<file path="src/rtl/dds_param_ctrl.sv">
// DDS runtime parameter controller: turns one-hot key rises into waveform, tuning word
// and step updates, with registered outputs and one-cycle update/saturation strobes.
module dds_param_ctrl #(
   parameter int unsigned     FW_W   = 32,
   parameter logic [FW_W-1:0] F_INIT = 32'd85899,
   parameter logic [FW_W-1:0] F_MIN  = 32'd1,
   parameter logic [FW_W-1:0] F_MAX  = 32'h7FFF_FFFF,
   parameter logic [FW_W-1:0] STEP0  = 32'd8590,
   parameter logic [FW_W-1:0] STEP1  = 32'd85899,
   parameter logic [FW_W-1:0] STEP2  = 32'd858993,
   parameter logic [FW_W-1:0] STEP3  = 32'd8589935
) (
   input  logic            clk,
   input  logic            rstn,
   input  logic [3:0]      key_cmd,
   output logic [1:0]      wave_sel,
   output logic [FW_W-1:0] freq_word,
   output logic [1:0]      step_sel,
   output logic            param_upd,
   output logic            sat
);

   function automatic logic [FW_W-1:0] step_lut(input logic [1:0] sel);
      case (sel)
         2'd0:    step_lut = STEP0;
         2'd1:    step_lut = STEP1;
         2'd2:    step_lut = STEP2;
         2'd3:    step_lut = STEP3;
         default: step_lut = STEP0;
      endcase
   endfunction

   logic [3:0]      r_key_d;
   logic [1:0]      r_wave;
   logic [FW_W-1:0] r_freq;
   logic [1:0]      r_step;
   logic            r_upd;
   logic            r_sat;

   logic [3:0]      w_rise;
   logic            w_onehot;
   logic [FW_W-1:0] w_step;
   logic [FW_W:0]   w_sum;
   logic [FW_W:0]   w_floor;
   logic [1:0]      w_wave_nxt;
   logic [FW_W-1:0] w_freq_nxt;
   logic [1:0]      w_step_nxt;
   logic            w_upd_nxt;
   logic            w_sat_nxt;

   // Edge detect and next-parameter computation; limits compared one bit wider to catch overflow
   always_comb begin
      w_rise     = key_cmd & ~r_key_d;
      w_onehot   = (w_rise != 4'b0000) && ((w_rise & (w_rise - 4'd1)) == 4'b0000);
      w_step     = step_lut(r_step);
      w_sum      = {1'b0, r_freq} + {1'b0, w_step};
      w_floor    = {1'b0, F_MIN} + {1'b0, w_step};
      w_wave_nxt = r_wave;
      w_freq_nxt = r_freq;
      w_step_nxt = r_step;
      w_upd_nxt  = 1'b0;
      w_sat_nxt  = 1'b0;
      if (w_onehot) begin
         case (w_rise)
            4'b0001: begin
               w_wave_nxt = r_wave + 2'd1;
               w_upd_nxt  = 1'b1;
            end
            4'b1000: begin
               w_step_nxt = r_step + 2'd1;
               w_upd_nxt  = 1'b1;
            end
            4'b0010: begin
               if (w_sum <= {1'b0, F_MAX}) begin
                  w_freq_nxt = w_sum[FW_W-1:0];
                  w_upd_nxt  = 1'b1;
               end else if (r_freq < F_MAX) begin
                  w_freq_nxt = F_MAX;
                  w_upd_nxt  = 1'b1;
                  w_sat_nxt  = 1'b1;
               end else begin
                  w_sat_nxt  = 1'b1;
               end
            end
            4'b0100: begin
               if ({1'b0, r_freq} >= w_floor) begin
                  w_freq_nxt = r_freq - w_step;
                  w_upd_nxt  = 1'b1;
               end else if (r_freq > F_MIN) begin
                  w_freq_nxt = F_MIN;
                  w_upd_nxt  = 1'b1;
                  w_sat_nxt  = 1'b1;
               end else begin
                  w_sat_nxt  = 1'b1;
               end
            end
            default: begin
               w_upd_nxt = 1'b0;
               w_sat_nxt = 1'b0;
            end
         endcase
      end else begin
         w_upd_nxt = 1'b0;
         w_sat_nxt = 1'b0;
      end
   end

   // Parameter and strobe registers
   always_ff @(posedge clk or negedge rstn) begin
      if (!rstn) begin
         r_key_d <= 4'b0000;
         r_wave  <= 2'd0;
         r_freq  <= F_INIT;
         r_step  <= 2'd0;
         r_upd   <= 1'b0;
         r_sat   <= 1'b0;
      end else begin
         r_key_d <= key_cmd;
         r_wave  <= w_wave_nxt;
         r_freq  <= w_freq_nxt;
         r_step  <= w_step_nxt;
         r_upd   <= w_upd_nxt;
         r_sat   <= w_sat_nxt;
      end
   end

   assign wave_sel  = r_wave;
   assign freq_word = r_freq;
   assign step_sel  = r_step;
   assign param_upd = r_upd;
   assign sat       = r_sat;

endmodule

</file>
<file path="config.mk">
export PLATFORM = asap7
export DESIGN_NAME = dds_param_ctrl
export DESIGN_NICKNAME = d
export VERILOG_FILES = /design/src/rtl/dds_param_ctrl.sv
export SDC_FILE = /design/constraint.sdc
export NUM_CORES = 1
export LEC_CHECK = 0
export BUFFER_PORTS_ARGS = -buffer_cell BUFx2_ASAP7_75t_R
export CAP_MARGIN = 20
export CORE_AREA = 2.5 2.5 14.8 15
export CORNER = WC
export CTS_BUF_LIST = BUFx8_ASAP7_75t_R
export DETAILED_ROUTE_END_ITERATION = 6
export DIE_AREA = 0 0 17.3 17.5
export MAX_ROUTING_LAYER = M5
export PLACE_DENSITY = 0.91
export SLEW_MARGIN = 20
export SYNTH_ARGS = -nofsm -noshare
export SYNTH_HDL_FRONTEND = slang
export SYNTH_SLANG_ARGS = --single-unit
export TNS_END_PERCENT = 20
</file>
<file path="constraint.sdc">
# times in ps, capacitances in fF
create_clock -name clk -period 950 [get_ports clk]
set_input_delay 47.5 -clock clk [delete_from_list [all_inputs] [get_ports clk]]
set_output_delay 47.5 -clock clk [all_outputs]
set_load 10 [all_outputs]
</file>
==> After elaboration in Yosys (flattened, before gate mapping) <==
Cells that the tools add are included.
{ "word_totals": {"ff_bits": 42, "ram_bits": 0, "output_inout_bits": 38, "latchBits": 0, "mem_bits_ro": 0, "elab_cells": 53, "in_bits": 6, "n_memories": 0} }
{ "op_classes": {"add_sub_neg": 6, "n_eq_ne": 9, "muxes": 16, "multipliers": 0, "n_bitwise": 3, "shift": 0, "n_div": 0, "order_cmp": 4, "reduce_logical": 9} }
{ "ops": {"columns": ["op", "n"], "rows": [
  ["2-to-1 mux 32 bit", 4],
  ["one-hot mux 32 bit (4 select lines)", 1],
  ["one-hot mux 32 bit (2 select lines)", 1],
  ["adder 1 x 32 -> 33 bit, first input constant", 1],
  ["adder 32 x 32 -> 33 bit", 1],
  ["greater-or-equal comparator 32 x 33 -> 1 bit", 1],
  ["less-or-equal comparator 33 x 31 -> 1 bit, second input constant", 1],
  ["greater-than comparator 32 x 1 -> 1 bit, second input constant", 1],
  ["less-than comparator 32 x 31 -> 1 bit, second input constant", 1],
  ["subtractor 32 bit", 1],
  ["bitwise AND 4 bit", 2],
  ["2-to-1 mux 1 bit", 8],
  ["inequality test 3 bit, second input constant", 2],
  ["adder 2 x 1 -> 2 bit, second input constant", 2],
  ["equality test 2 bit, second input constant", 2],
  ["equality test 4 x 1 -> 1 bit, second input constant", 1],
  ["equality test 4 x 2 -> 1 bit, second input constant", 1],
  ["equality test 4 x 3 -> 1 bit, second input constant", 1],
  ["equality test 4 bit, second input constant", 1],
  ["logical NOT 4 bit", 1],
  ["NOT 4 bit", 1],
  ["AND reduction 2 bit", 2],
  ["AND reduction 4 bit", 1],
  ["nonzero test 4 bit", 1],
  ["other kinds (8)", 8]
]} }

==> Logic depth before layout (Yosys ltp) <==
Gate-level depths: netlist of the first run.
{ "depth": {"depth_word": 7, "depth_mapped": 16, "depth_no_buf": 14} }

==> Worst setup path after synthesis of the first run <==
Ideal clock, no wire load.
{ "synth_path": {"path_kind": "flip-flop to flip-flop", "from": "register r_step[1] (netlist: step_sel[1])", "to": "register r_freq[18] (netlist: freq_word[18])", "slack_ps": 75.5, "setup_ps": 10.6, "stages_incl_launch_ff": 16, "t_arrival_ps": 864.0, "path_buffers": 3, "path_cell_list": "DFFASRHQNx1 > BUFx3 > BUFx2 > NAND2x1 > AND2x2 > FAx1 > OR5x1 > OA211x2 > OAI21x1 > AOI21x1 > OA33x2 > OR5x1 > AND3x1 > OR4x1 > OA211x2 > BUFx6f"} }
{ "synth_between": {"elab_chain_cells": 6, "word_cells_on_any_way": 16, "cone_classes": "add/sub (3); order compare (2); eq/ne (5); mux (4); reduce/logical (2)"} }
{ "synth_lines": {"columns": ["element", "line_no", "source"], "rows": [
  ["from (decl)", "36", "logic [1:0] r_step;"],
  ["from (signal assigned)", "121", "r_step <= w_step_nxt;"],
  ["equality test 2 bit, or another cell as far along", "24", "case (sel)"],
  ["one-hot mux 32 bit (4 select lines) *", "24", null],
  ["adder 1 x 32 -> 33 bit or adder 32 x 32 -> 33 bit (tied branches)", "57, 56", null],
  ["greater-or-equal comparator 32 x 33 -> 1 bit or less-or-equal comparator 33 x 31 -> 1 bit (tied branches)", "86, 74", null],
  ["inequality test 3 bit (no line), or another cell as far along", null, null],
  ["AND reduction 4 bit (no line) or one-hot mux 32 bit (2 select lines) (tied branches)", null, null],
  ["to (signal assigned)", "120", "r_freq <= w_freq_nxt;"],
  ["to (decl)", "35", "logic [FW_W-1:0] r_freq;"]
]} }
Mark *: on every way between the ends. The rest lies on a longest branch, timed or not. The select of a mux whose other input is x is not followed.
A chain may end at the register's enable or synchronous reset.

==> Worst setup path after layout of the first run <==
{ "layout_path": {"from": "register r_step[0] (netlist: step_sel[0])", "to": "register r_freq[18] (netlist: freq_word[18])"} }
Same word-level chain as after synthesis.

==> impl_summary.log, run 1 <==
[metrics] run status: completed
[metrics] final setup violating endpoints: 0
[metrics] die area: 302.8 µm²
[metrics] GRT Total Usage: 12.86%
[metrics] fraction of final layout cells with drive strength greater than 1: 40.49%
[metrics] largest vdd supply drop: 0.002668 V
[metrics] Top FF cell, synth: DFFASRHQNx1_ASAP7_75t_R
[metrics] site row count: 45
[metrics] overall die width: 17.30 µm
[metrics] number of maximum-capacitance violations: 0
[metrics] top post-synthesis cells by area: DFFASRHQNx1_ASAP7_75t_R, OA21x2_ASAP7_75t_R, AO21x1_ASAP7_75t_R, XNOR2x2_ASAP7_75t_R, BUFx2_ASAP7_75t_R
[metrics] commonest cells in the synthesized netlist: OA21x2_ASAP7_75t_R, BUFx2_ASAP7_75t_R, AO21x1_ASAP7_75t_R
[metrics] final standard cell count with taps included and fillers excluded: 952
[metrics] terminus of the critical flop-to-flop path: freq_word[18]$_DFFE_PN0P_
[metrics] quantity of gates resized following cts: 0
[metrics] height of the die: 17.50 µm
[metrics] Final ANT Viol Nets: 0
[metrics] vias per inst: 9.127
[metrics] total of buffers placed on input and output ports: 43
[metrics] switching power as a share of total power: 52.47%
[metrics] Yosys cell types: 43
[metrics] Switching Power: 0.0004535 W
[metrics] DP Wirelength: 1894 µm
[metrics] Clock Latency Late Sink: 72 ps
[metrics] cell count after placement: 939
[metrics] vias: 8689
[metrics] Pre-antenna DRT Iters: 4
[metrics] power per cell area: 8580 nW/µm²
[metrics] initial core utilization: 63.92%
[metrics] total CTS buffers: 5
[metrics] number of clock sinks seen by CTS: 42
[metrics] fraction of registers with async set or reset after synthesis: 100.0%
[metrics] combinational share of power: 83.5%
[metrics] CTS HTree Levels: 2
[metrics] Worst Hold Depth: 2
[metrics] Clock Skews: 5.211 ps
[metrics] vias in the first global route: 7307
[metrics] largest buffer count on any clock path: 2
[metrics] largest area contributor in the synthesized netlist: DFFASRHQNx1_ASAP7_75t_R
[metrics] max-slew violations: 0
[metrics] CP Max Fanout: 38
[metrics] Final Net Count: 868
[metrics] I/O pin count: 44
[metrics] routed length per placed instance: 2.723 µm
[metrics] Hold Startpoint: key_cmd[2]
[metrics] Worst slew margin: 29.66%
[metrics] violation count after the first detailed-routing iteration: 342
[metrics] total grt overflow: 0
[metrics] total negative slack for setup checks: 0 ps
[metrics] Hold Vio Cnt, Final: 0
[metrics] gpl congestion: 0.7783
[metrics] wire length of the first global-routing pass: 3933 µm
[metrics] endpoint of the worst hold path: r_key_d[2]$_DFF_PN0_
[metrics] register share of total power: 12.7%
[metrics] final core occ: 67.65%
[metrics] Gate Count Post-Synth: 813
[metrics] class of the tightest hold or removal check: primary input to flip-flop
[metrics] synthesized flop and latch total: 42
[metrics] worst r2r src: step_sel[0]$_DFFE_PN0P_
[metrics] maximum number of pins on one net before global-route repair: 67
[metrics] clock tree from TritonCTS: built
[metrics] minimum setup slack in the final design: 102.6 ps
[metrics] part of the total power dissipated in the clock network: 3.8%
[metrics] Worst setup SP type: flip-flop
[metrics] reported leakage power: 1003 nW
[metrics] setup repair after global routing missed its margin: false
[metrics] Worst R2R Setup Slack: 103 ps
[metrics] Worst Setup End Kind: flip-flop
[metrics] Total Routed Length: 2592 µm
[metrics] fmax: 1180 MHz
[metrics] worst-case reg-to-reg path depth: 12
[metrics] most frequent cell after synthesis: OA21x2_ASAP7_75t_R
[metrics] Pint: 0.0004099 W
[metrics] Arr. time, crit path: 912 ps
[metrics] antenna diode count: 0
[metrics] number of warnings reported in the yosys synthesis log: 1
[metrics] post-CTS setup-driven buffer insertion count: 0
[metrics] post-synthesis average cell area: 0.1171 µm²
[metrics] post-synthesis cell area: 95.19 µm²
[metrics] relative area change from synthesis to final layout: 5.836%
[metrics] number of remaining DRC errors: 0
[metrics] share of the cycle needed by the critical path after routing: 89.20%
[metrics] core footprint: 148.9 µm²
[metrics] fraction of synthesized cell area taken by the top area cell type: 16.73%
[metrics] Setup CP Type: flip-flop to flip-flop
[metrics] sequential cell area fraction in the yosys report: 16.73%
[metrics] Root Buffer Master: BUFx8_ASAP7_75t_R
[metrics] clock slew seen by the registers of the worst setup and hold paths: 29 ps
[metrics] slew at the pin closest to its max-slew limit: 225.1 ps
[metrics] Final Critical Period: 847.4 ps
[metrics] worst path required time: 1014 ps
[metrics] pre-CTS setup slack: 126.7 ps
[how the worst max path moves through the flow]
stage	startpoint	endpoint	slack [ps]	depth (start not counted)
after global placement	step_sel[0]$_DFFE_PN0P_	freq_word[21]$_DFFE_PN0P_	139	13
final	step_sel[0]$_DFFE_PN0P_	freq_word[18]$_DFFE_PN0P_	103	12
after global routing	step_sel[0]$_DFFE_PN0P_	freq_word[18]$_DFFE_PN0P_	90	12
after CTS	step_sel[0]$_DFFE_PN0P_	freq_word[18]$_DFFE_PN0P_	125	12
after detailed placement	step_sel[0]$_DFFE_PN0P_	freq_word[21]$_DFFE_PN0P_	127	13
after floorplan	step_sel[1]$_DFFE_PN0P_	freq_word[18]$_DFFE_PN0P_	75	15
[metal layers]
metal | share of wire (%) | routed length (µm) | vias to the layer above | global-route usage, %
M7 | 0 | 0 | - | -
M6 | 0 | 0 | 0 | -
M5 | 3.5 | 92 | 0 | 2.370
M4 | 16 | 425 | 95 | 2.499
M3 | 51 | 1321 | 929 | 21.37
M2 | 29 | 752 | 4625 | 21.22
M1 | - | - | 3040 | -
[power groups by stage]
stage | logic (W) | clock network, W | registers [W]
after floorplan | 0.000661 | 0 | 0.0000824
after global placement | 0.000703 | 0 | 0.000109
after detailed placement | 0.000709 | 0 | 0.000109
after CTS | 0.000711 | 0.0000330 | 0.000108
after global routing | 0.000743 | 0.0000343 | 0.000111
final | 0.000722 | 0.0000330 | 0.000110
[state kept, by name, summed over array words and instances, names as in the netlist]
register and cells:
wave_sel 2, r_key_d 4, param_upd 1, sat 1, freq_word 32, step_sel 2
[cells in the final DEF, fill, tap and decap left out, drive strengths merged, types with 11 or more instances in the layout]
cell type	instances
OR4	14
MAJ	11
DFFASRHQN	42
OA21	87
AND2	39
OAI21	27
OA22	12
AND3	36
INV	57
OR2	27
AO221	23
OA211	26
NOR2	29
AOI21	16
AO21	67
AND4	18
AOI22	14
TIEHI	42
NAND2	46
XNOR2	34
OR3	31
BUF	84
[worst max-delay path, cell delays in order, from the launching register on]
cell	delay, ps
DFFASRHQNx1_ASAP7_75t_R	97
BUFx2_ASAP7_75t_R	69
BUFx5_ASAP7_75t_R	86
AND2x2_ASAP7_75t_R	81
XNOR2x2_ASAP7_75t_R	73
AND4x1_ASAP7_75t_R	29
OA31x2_ASAP7_75t_R	45
OAI21x1_ASAP7_75t_R	33
AO211x2_ASAP7_75t_R	53
AND3x1_ASAP7_75t_R	47
NOR2x1_ASAP7_75t_R	79
OR4x1_ASAP7_75t_R	77
OA211x2_ASAP7_75t_R	58
[what timing repair did]
| item | CTS | global route |
|---|---|---|
| hold endpoints to repair | 6 | 0 |
| endpoints found under the setup margin | 0 | 0 |
| hold buffers | 5 | 0 |
[cells by family after synthesis]
kind of cell	after synthesis	share of synthesized area [%]
compound gates	323	40.28
other cells	1	0.04595
simple gates	259	25.20
xor+xnor	43	7.245
buf+inv	133	8.776
fa+ha+maj	12	1.731
flops	42	16.73
[metrics by stage]
step	hold WS (ps)	power, W	instance area [µm²]
floorplan	4.658	0.0007432	96.99
global placement	56.62	0.0008120	99.19
detailed placement	58.11	0.0008181	99.19
CTS	4.062	0.0008524	100.7
global route	1.906	0.0008880	100.7
finish	2.734	0.0008644	100.7
[cell type report]
cell class | instances | area, µm²
flip-flops and latches | 42 | 15.92
well taps | 90 | 2.624
multi-input cells | 637 | 70.87
clock buffers | 6 | 1.050
fillers | 771 | 48.19
inverters | 55 | 2.449
tie cells | 42 | 1.837
clock inverters | 2 | 0.1458
repair buffers | 78 | 5.847
Power figures use the tool's default switching activity.
==> run 2, diff against run 1 <==
--- a/config.mk
+++ b/config.mk
@@ -5,15 +5,16 @@
 export SDC_FILE = /design/constraint.sdc
 export NUM_CORES = 1
 export LEC_CHECK = 0
+export ABC_AREA = 1
 export BUFFER_PORTS_ARGS = -buffer_cell BUFx2_ASAP7_75t_R
 export CAP_MARGIN = 20
-export CORE_AREA = 2.5 2.5 14.8 15
+export CORE_AREA = 2.5 2.5 15 15.2
 export CORNER = WC
 export CTS_BUF_LIST = BUFx8_ASAP7_75t_R
 export DETAILED_ROUTE_END_ITERATION = 6
-export DIE_AREA = 0 0 17.3 17.5
+export DIE_AREA = 0 0 17.5 17.7
 export MAX_ROUTING_LAYER = M5
-export PLACE_DENSITY = 0.91
+export PLACE_DENSITY = 0.9
 export SLEW_MARGIN = 20
 export SYNTH_ARGS = -nofsm -noshare
 export SYNTH_HDL_FRONTEND = slang
==> run 2 against run 1 <==
Non-clock buffer count down 16. Via count shrank 9.7%. Worst hold slack worse by 0.48 ps. Synthesized cell count is 7.4% higher. Sequential share of layout area down 0.61 points. Final cell count grew 9.3%. Clock skew fell by 0.81 ps. Flip-flop and latch count stayed put. Fmax shrank 4.6%. Die area grew 2.3%. Core utilization up 0.29 points. Final area is 4.0% higher.
==> impl_summary.log, run 2 <==
[metrics] fraction of synthesized cell area taken by the top area cell type: 16.27% (-0.46 points)
[metrics] Total Routed Length: 2466 µm (-4.9%)
[metrics] total grt overflow: 0 (unchanged)
[metrics] I/O pin count: 44 (unchanged)
[metrics] clock slew seen by the registers of the worst setup and hold paths: 29 ps (about the same)
[metrics] Worst slew margin: 34.13% (+4.5 points)
[metrics] total negative slack for setup checks: 0 ps (unchanged)
[metrics] number of remaining DRC errors: 0 (unchanged)
[metrics] synthesized flop and latch total: 42 (unchanged)
[metrics] max FFs per register: 32 (unchanged)
[metrics] Final Critical Period: 888.6 ps (+41.18 ps)
[metrics] Final ANT Viol Nets: 0 (unchanged)
[metrics] max-slew violations: 0 (unchanged)
[metrics] number of clock sinks seen by CTS: 42 (unchanged)
[metrics] start point of the critical path: step_sel[1]$_DFFE_PN0P_
[metrics] number of fill cells: 815 (+5.7%)
[metrics] Setup CP Type: flip-flop to flip-flop
[metrics] Final Net Count: 955 (+10%)
[metrics] relative area change from synthesis to final layout: 7.075%
[metrics] Root Buffer Master: BUFx8_ASAP7_75t_R
[metrics] commonest non-fill, non-tap cell in the layout: NOR2x1_ASAP7_75t_R
[metrics] Clock Latency Late Sink: 73 ps (about the same)
[metrics] endpoint of the worst hold path: r_key_d[2]$_DFF_PN0_
[metrics] sequential cell area fraction in the yosys report: 16.27% (-0.46 points)
[metrics] clock tree from TritonCTS: built
[metrics] top post-synthesis cells by area: DFFASRHQNx1_ASAP7_75t_R, AOI21x1_ASAP7_75t_R, NOR2x1_ASAP7_75t_R, OAI21x1_ASAP7_75t_R, XOR2x2_ASAP7_75t_R
[metrics] Clock Skews: 4.398 ps (-0.8130 ps)
[metrics] DP Wirelength: 2046 µm (+8.1%)
[metrics] vias per inst: 7.540 (-17%)
[metrics] post-synthesis average cell area: 0.1121 µm² (-4.2%)
[metrics] wire length of the first global-routing pass: 3793 µm (-3.6%)
[metrics] run status: completed
[metrics] fmax: 1125 MHz (-4.6%)
[metrics] CP Max Fanout: 16 (-58%)
[metrics] worst path required time: 992 ps (-23 ps)
[metrics] vias: 7849 (-9.7%)
[metrics] height of the die: 17.70 µm (+1.1%)
[metrics] antenna diode count: 0 (unchanged)
[metrics] Arr. time, crit path: 930 ps (+18 ps)
[metrics] share of the cycle needed by the critical path after routing: 93.54% (+4.3 points)
[metrics] Worst setup SP type: flip-flop
[metrics] largest buffer count on any clock path: 2 (unchanged)
[metrics] post-synthesis cell area: 97.88 µm² (+2.8%)
[metrics] core footprint: 154.3 µm² (+3.6%)
[metrics] die area: 309.8 µm² (+2.3%)
[metrics] number of warnings reported in the yosys synthesis log: 1 (unchanged)
[metrics] vias in the first global route: 6995 (-4.3%)
[metrics] worst-case reg-to-reg path depth: 14 (+2)
[metrics] Worst Setup End Kind: flip-flop
[metrics] Gate Count Post-Synth: 873 (+7.4%)
[metrics] Top FF cell, synth: DFFASRHQNx1_ASAP7_75t_R
[metrics] quantity of gates resized following cts: 0 (unchanged)
[metrics] setup repair after global routing missed its margin: false
[metrics] total CTS buffers: 5 (unchanged)
[metrics] largest area contributor in the synthesized netlist: DFFASRHQNx1_ASAP7_75t_R
[metrics] GRT Total Usage: 12.36% (-0.50 points)
[metrics] Worst R2R Setup Slack: 61 ps (-41 ps)
[metrics] Worst Hold Depth: 2 (unchanged)
[metrics] class of the tightest hold or removal check: primary input to flip-flop
[metrics] violation count after the first detailed-routing iteration: 172 (-50%)
[metrics] terminus of the critical flop-to-flop path: freq_word[27]$_DFFE_PN0P_
[metrics] worst r2r src: step_sel[1]$_DFFE_PN0P_
[metrics] most frequent cell after synthesis: NOR2x1_ASAP7_75t_R
[metrics] overall die width: 17.50 µm (+1.2%)
[metrics] Hold Vio Cnt, Final: 0 (unchanged)
[metrics] maximum number of pins on one net before global-route repair: 27 (-60%)
[metrics] routed length per placed instance: 2.369 µm (-13%)
[metrics] Pre-antenna DRT Iters: 4 (unchanged)
[metrics] fraction of final layout cells with drive strength greater than 1: 25.82% (-15 points)
[metrics] final setup violating endpoints: 0 (unchanged)
[metrics] Yosys cell types: 37 (-14%)
[metrics] fraction of registers with async set or reset after synthesis: 100.0% (unchanged)
[metrics] initial core utilization: 63.45% (-0.47 points)
[metrics] CTS HTree Levels: 2 (unchanged)
[metrics] number of maximum-capacitance violations: 0 (unchanged)
[metrics] total of buffers placed on input and output ports: 43 (unchanged)
[metrics] slew at the pin closest to its max-slew limit: 210.8 ps (-14.30 ps)
[metrics] Hold Startpoint: key_cmd[2]
[metrics] commonest cells in the synthesized netlist: NOR2x1_ASAP7_75t_R, AOI21x1_ASAP7_75t_R, INVx1_ASAP7_75t_R
[metrics] gpl congestion: 0.7246 (-6.9%)
[metrics] site row count: 46 (+2.2%)
[metrics] top library cells by usage in the layout, fill and taps aside: NOR2x1_ASAP7_75t_R, AOI21x1_ASAP7_75t_R, INVx1_ASAP7_75t_R
## run 2: changes by cell type in the layout (fill, tap and decap cells not counted), sizes merged, moves of 29 or more
cell	before	now
NOR2	29	128
AOI21	16	109
OA21	87	18
INV	57	114
NAND2	46	101
OAI21	27	81
XOR2	9	57
OR3	31	2
## run 2: what timing repair did
action,CTS,global route
hold buffers,5,2
hold endpoints to repair,19,2
setup buffers,0,0
## run 2: metal layers
layer	vias up	track usage, %	wire (µm)
M1	2930	-	-
M2	4205	21.05	771
M3	647	20.04	1238
M4	67	2.812	387
M5	0	1.783	69
M6	0	-	0
M7	-	-	0
## run 2: kinds of logic (layout without fill, tap and decap cells)
kind of cell             after synthesis  in the layout  synth area share (%)
AND/OR/NAND/NOR                      358            358                 34.54
AO/OA/AOI/OAI                        256            256                 29.29
buffers and inverters                146            181                 8.521
XOR/XNOR                              63             63                 10.32
flip-flops                            42             42                 16.27
adder cells (fa/ha/maj)                7              7                 1.013
other                                  1             42               0.04469
## run 2: area by class of cell
type	instances	area, µm²	area share (%)
Inverter	111	4.986	4.758
Tap cell	92	2.683	2.560
Clock buffer	5	0.8748	0.8347
Sequential cell	42	15.92	15.19
Clock inverter	3	0.3062	0.2922
Timing Repair Buffer	62	4.622	4.410
Multi-Input combinational cell	684	73.57	70.20
Tie cell	42	1.837	1.753
## run 2: worst max-delay path by stage
stage                                     end  slack, ps  cells past startpoint
floorplan            freq_word[8]$_DFFE_PN1P_        240                     14
global placement    freq_word[29]$_DFFE_PN0P_         89                     14
detailed placement  freq_word[30]$_DFFE_PN0P_         82                     14
CTS                 freq_word[30]$_DFFE_PN0P_         76                     14
global route        freq_word[29]$_DFFE_PN0P_         38                     14
finish              freq_word[27]$_DFFE_PN0P_         61                     14
## run 2: worst max-delay path: stages (launching register included)
cell and delay (ps):
DFFASRHQNx1_ASAP7_75t_R 152, INVx4_ASAP7_75t_R 68, NAND2x2_ASAP7_75t_R 94, XOR2x2_ASAP7_75t_R 88
NOR2x2_ASAP7_75t_R 36, NAND2x1_ASAP7_75t_R 35, NOR2x1_ASAP7_75t_R 30, AND2x2_ASAP7_75t_R 40
OAI21x1_ASAP7_75t_R 28, NAND2x2_ASAP7_75t_R 26, OAI21x1_ASAP7_75t_R 32, OAI21x1_ASAP7_75t_R 75
BUFx2_ASAP7_75t_R 82, AND2x2_ASAP7_75t_R 45, AOI21x1_ASAP7_75t_R 18
## run 2: through the flow
stage | setup slack (ps) | instances | utilization, % | hold WS, ps | instance area [µm²]
final | 61.39 | 1041 | 67.94 | 2.250 | 104.8
after global routing | 37.89 | 1041 | 67.94 | 0.3382 | 104.8
after CTS | 75.61 | 1039 | 67.85 | 1.542 | 104.7
after detailed placement | 82.12 | 1026 | 66.84 | 56.40 | 103.1
after global placement | 89.46 | 1026 | 66.84 | 56.38 | 103.1
after floorplan | 240.2 | 914 | - | 4.658 | 99.67
Power of run 2 is left out: the tool's default activity adds up to more than one toggle a clock period on the data nets, which glitch-free logic cannot reach.
==> run 3, diff against run 2 <==
--- a/config.mk
+++ b/config.mk
@@ -6,7 +6,7 @@
 export NUM_CORES = 1
 export LEC_CHECK = 0
 export ABC_AREA = 1
-export BUFFER_PORTS_ARGS = -buffer_cell BUFx2_ASAP7_75t_R
+export BUFFER_PORTS_ARGS = -buffer_cell BUFx4_ASAP7_75t_R
 export CAP_MARGIN = 20
 export CORE_AREA = 2.5 2.5 15 15.2
 export CORNER = WC
==> run 3 against run 2 <==
Non-clock buffer count is 7 lower. Register-to-register slack improved by 33 ps. Sequential share of layout area shrank 0.10 points. Routed wire length shrank 0.69%. Core utilization is 0.47 points higher. Fmax rose by 3.8%. Worst hold slack gained 0.19 ps. Worst setup slack improved by 33 ps. Largest cell class unchanged.
==> impl_summary.log, run 3 (same netlist as run 2, synthesis figures left out) <==
[metrics] clock slew seen by the registers of the worst setup and hold paths: 29 ps (about the same)
[metrics] total grt overflow: 0 (unchanged)
[metrics] routed length on M3: 1226 µm (-0.97%)
[metrics] total CTS buffers: 5 (unchanged)
[metrics] clock tree from TritonCTS: built
[metrics] slew at the pin closest to its max-slew limit: 205.3 ps (-5.486 ps)
[metrics] number of clock sinks seen by CTS: 42 (unchanged)
[metrics] largest buffer count on any clock path: 2 (unchanged)
[metrics] height of the die: 17.70 µm (unchanged)
[metrics] fraction of final layout cells with drive strength greater than 1: 25.27% (-0.55 points)
[metrics] multi-input logic area: 73.57 µm² (unchanged)
[metrics] total negative slack for setup checks: 0 ps (unchanged)
[metrics] Worst setup SP type: flip-flop
[metrics] Hold Vio Cnt, Final: 0 (unchanged)
[metrics] initial core utilization: 63.45% (unchanged)
[metrics] die area: 309.8 µm² (unchanged)
[metrics] share of the cycle needed by the critical path after routing: 90.10% (-3.4 points)
[metrics] gpl congestion: 0.7132 (-1.6%)
[metrics] fmax: 1168 MHz (+3.8%)
[metrics] Root Buffer Master: BUFx8_ASAP7_75t_R
[metrics] Arr. time, crit path: 902 ps (-28 ps)
[metrics] violation count after the first detailed-routing iteration: 121 (-30%)
[metrics] Worst Setup End Kind: flip-flop
[metrics] number of fill cells: 796 (-2.3%)
[metrics] Worst slew margin: 35.85% (+1.7 points)
[metrics] Final Net Count: 948 (-0.73%)
[metrics] cell count after placement: 1022 (-0.39%)
[metrics] max FFs per register: 32 (unchanged)
[metrics] relative area change from synthesis to final layout: 7.820%
[metrics] top library cells by usage in the layout, fill and taps aside: NOR2x1_ASAP7_75t_R, AOI21x1_ASAP7_75t_R, INVx1_ASAP7_75t_R
[metrics] routed wire length on M4: 370 µm (-4.4%)
[metrics] final standard cell count with taps included and fillers excluded: 1034 (-0.67%)
[metrics] worst path required time: 996 ps (+5 ps)
[metrics] routed length per placed instance: 2.368 µm (about the same)
[metrics] Total Routed Length: 2449 µm (-0.69%)
[metrics] vias in the first global route: 6893 (-1.5%)
[metrics] setup repair after global routing missed its margin: false
[metrics] Area after DPL: 104.1 µm² (+0.92%)
[metrics] maximum number of pins on one net before global-route repair: 43 (+59%)
[metrics] post-CTS setup-driven buffer insertion count: 0 (unchanged)
[metrics] CTS HTree Levels: 2 (unchanged)
[metrics] DP Wirelength: 2010 µm (-1.8%)
[metrics] number of remaining DRC errors: 0 (unchanged)
[metrics] Final ANT Viol Nets: 0 (unchanged)
[metrics] I/O pin count: 44 (unchanged)
[metrics] max-slew violations: 0 (unchanged)
[metrics] Setup CP Type: flip-flop to flip-flop
[metrics] antenna diode count: 0 (unchanged)
[metrics] vias per inst: 7.612 (+0.96%)
[metrics] CP Max Fanout: 30 (+14)
[metrics] Clock Skews: 4.847 ps (+0.4488 ps)
[metrics] vias: 7871 (+0.28%)
[metrics] final setup violating endpoints: 0 (unchanged)
[metrics] site row count: 46 (unchanged)
[metrics] Clock Latency Late Sink: 74 ps (about the same)
[metrics] GRT Total Usage: 12.28% (-0.076 points)
[metrics] M2 routed wirelength after detailed routing: 789 µm (+2.3%)
[metrics] core footprint: 154.3 µm² (unchanged)
[metrics] summed area of non-filler cells in the final layout: 105.5 µm² (+0.70%)
[metrics] register cell area after layout: 15.92 µm² (unchanged)
[metrics] class of the tightest hold or removal check: primary input to async pin
[metrics] Final Critical Period: 856.0 ps (-32.64 ps)
[metrics] final core occ: 68.41% (+0.47 points)
[metrics] number of maximum-capacitance violations: 0 (unchanged)
[metrics] run status: completed
[metrics] Pre-antenna DRT Iters: 4 (unchanged)
[metrics] overall die width: 17.50 µm (unchanged)
[metrics] wire length of the first global-routing pass: 3754 µm (-1.0%)
[metrics] commonest non-fill, non-tap cell in the layout: NOR2x1_ASAP7_75t_R
[metrics] total of buffers placed on input and output ports: 43 (unchanged)
-- run 3: cell count changes in the layout (fill, tap and decap cells not counted), sizes merged --
cell | previous run | this run
BUF | 67 | 60
-- run 3: path summary, 6_finish.rpt --
kind                                               from                   endpoint  cells past startpoint  slack, ps
worst max-delay path            step_sel[1]$_DFFE_PN0P_  freq_word[15]$_DFFE_PN0P_                     15         94
worst min-delay path                               rstn  freq_word[30]$_DFFE_PN0P_                      1          2
worst max register to register  step_sel[1]$_DFFE_PN0P_  freq_word[15]$_DFFE_PN0P_                     15         94
worst min register to register  wave_sel[1]$_DFFE_PN0P_    wave_sel[1]$_DFFE_PN0P_                      2        114
max in group asynchronous                          rstn   freq_word[9]$_DFFE_PN1P_                      1        846
min in group clk                             key_cmd[0]       r_key_d[0]$_DFF_PN0_                      2         13
-- run 3: area by class of cell --
cell class	count	area share, %
Multi-Input combinational cell	684	69.72
Sequential cell	42	15.09
Clock inverter	3	0.2901
Tap cell	92	2.542
Timing Repair Buffer	55	5.070
Inverter	111	4.725
Clock buffer	5	0.8290
Tie cell	42	1.741
-- run 3: worst max-delay path, stage by stage, from the launching register on --
cell and delay [ps]:
DFFASRHQNx1_ASAP7_75t_R 106, BUFx3_ASAP7_75t_R 82, NOR2x1_ASAP7_75t_R 104, XOR2x2_ASAP7_75t_R 88, NAND2x1_ASAP7_75t_R 38, NOR2x1_ASAP7_75t_R 39
NAND2x1_ASAP7_75t_R 30, NOR2x1_ASAP7_75t_R 33, OAI21x1_ASAP7_75t_R 33, NAND2x2_ASAP7_75t_R 26, OAI21x1_ASAP7_75t_R 33, OAI21x1_ASAP7_75t_R 25
BUFx5_ASAP7_75t_R 60, INVx1_ASAP7_75t_R 55, OAI21x1_ASAP7_75t_R 28, NAND2x1_ASAP7_75t_R 19
-- run 3: per-layer routing --
metal  part of all wire, %  up-vias  GRT usage (%)
M1                       -     2916              -
M2                      32     4270          20.58
M3                      50      622          19.55
M4                      15       63          3.563
M5                     2.6        0          1.873
M6                       0        0              -
M7                       0        -              -
-- run 3: what timing repair did --
action                     CTS  global route
setup endpoints to repair    0             0
hold endpoints to repair     4             0
gates resized for setup      0             0
hold buffers                 4             0
-- run 3: stage by stage --
stage / setup slack, ps / hold slack [ps]
global placement: 133.5 / 67.26
CTS: 117.7 / 7.231
floorplan: 240.2 / 4.658
detailed placement: 120.1 / 67.36
finish: 94.03 / 2.439
global route: 70.82 / 3.821
Power of run 3 is left out for the same reason.
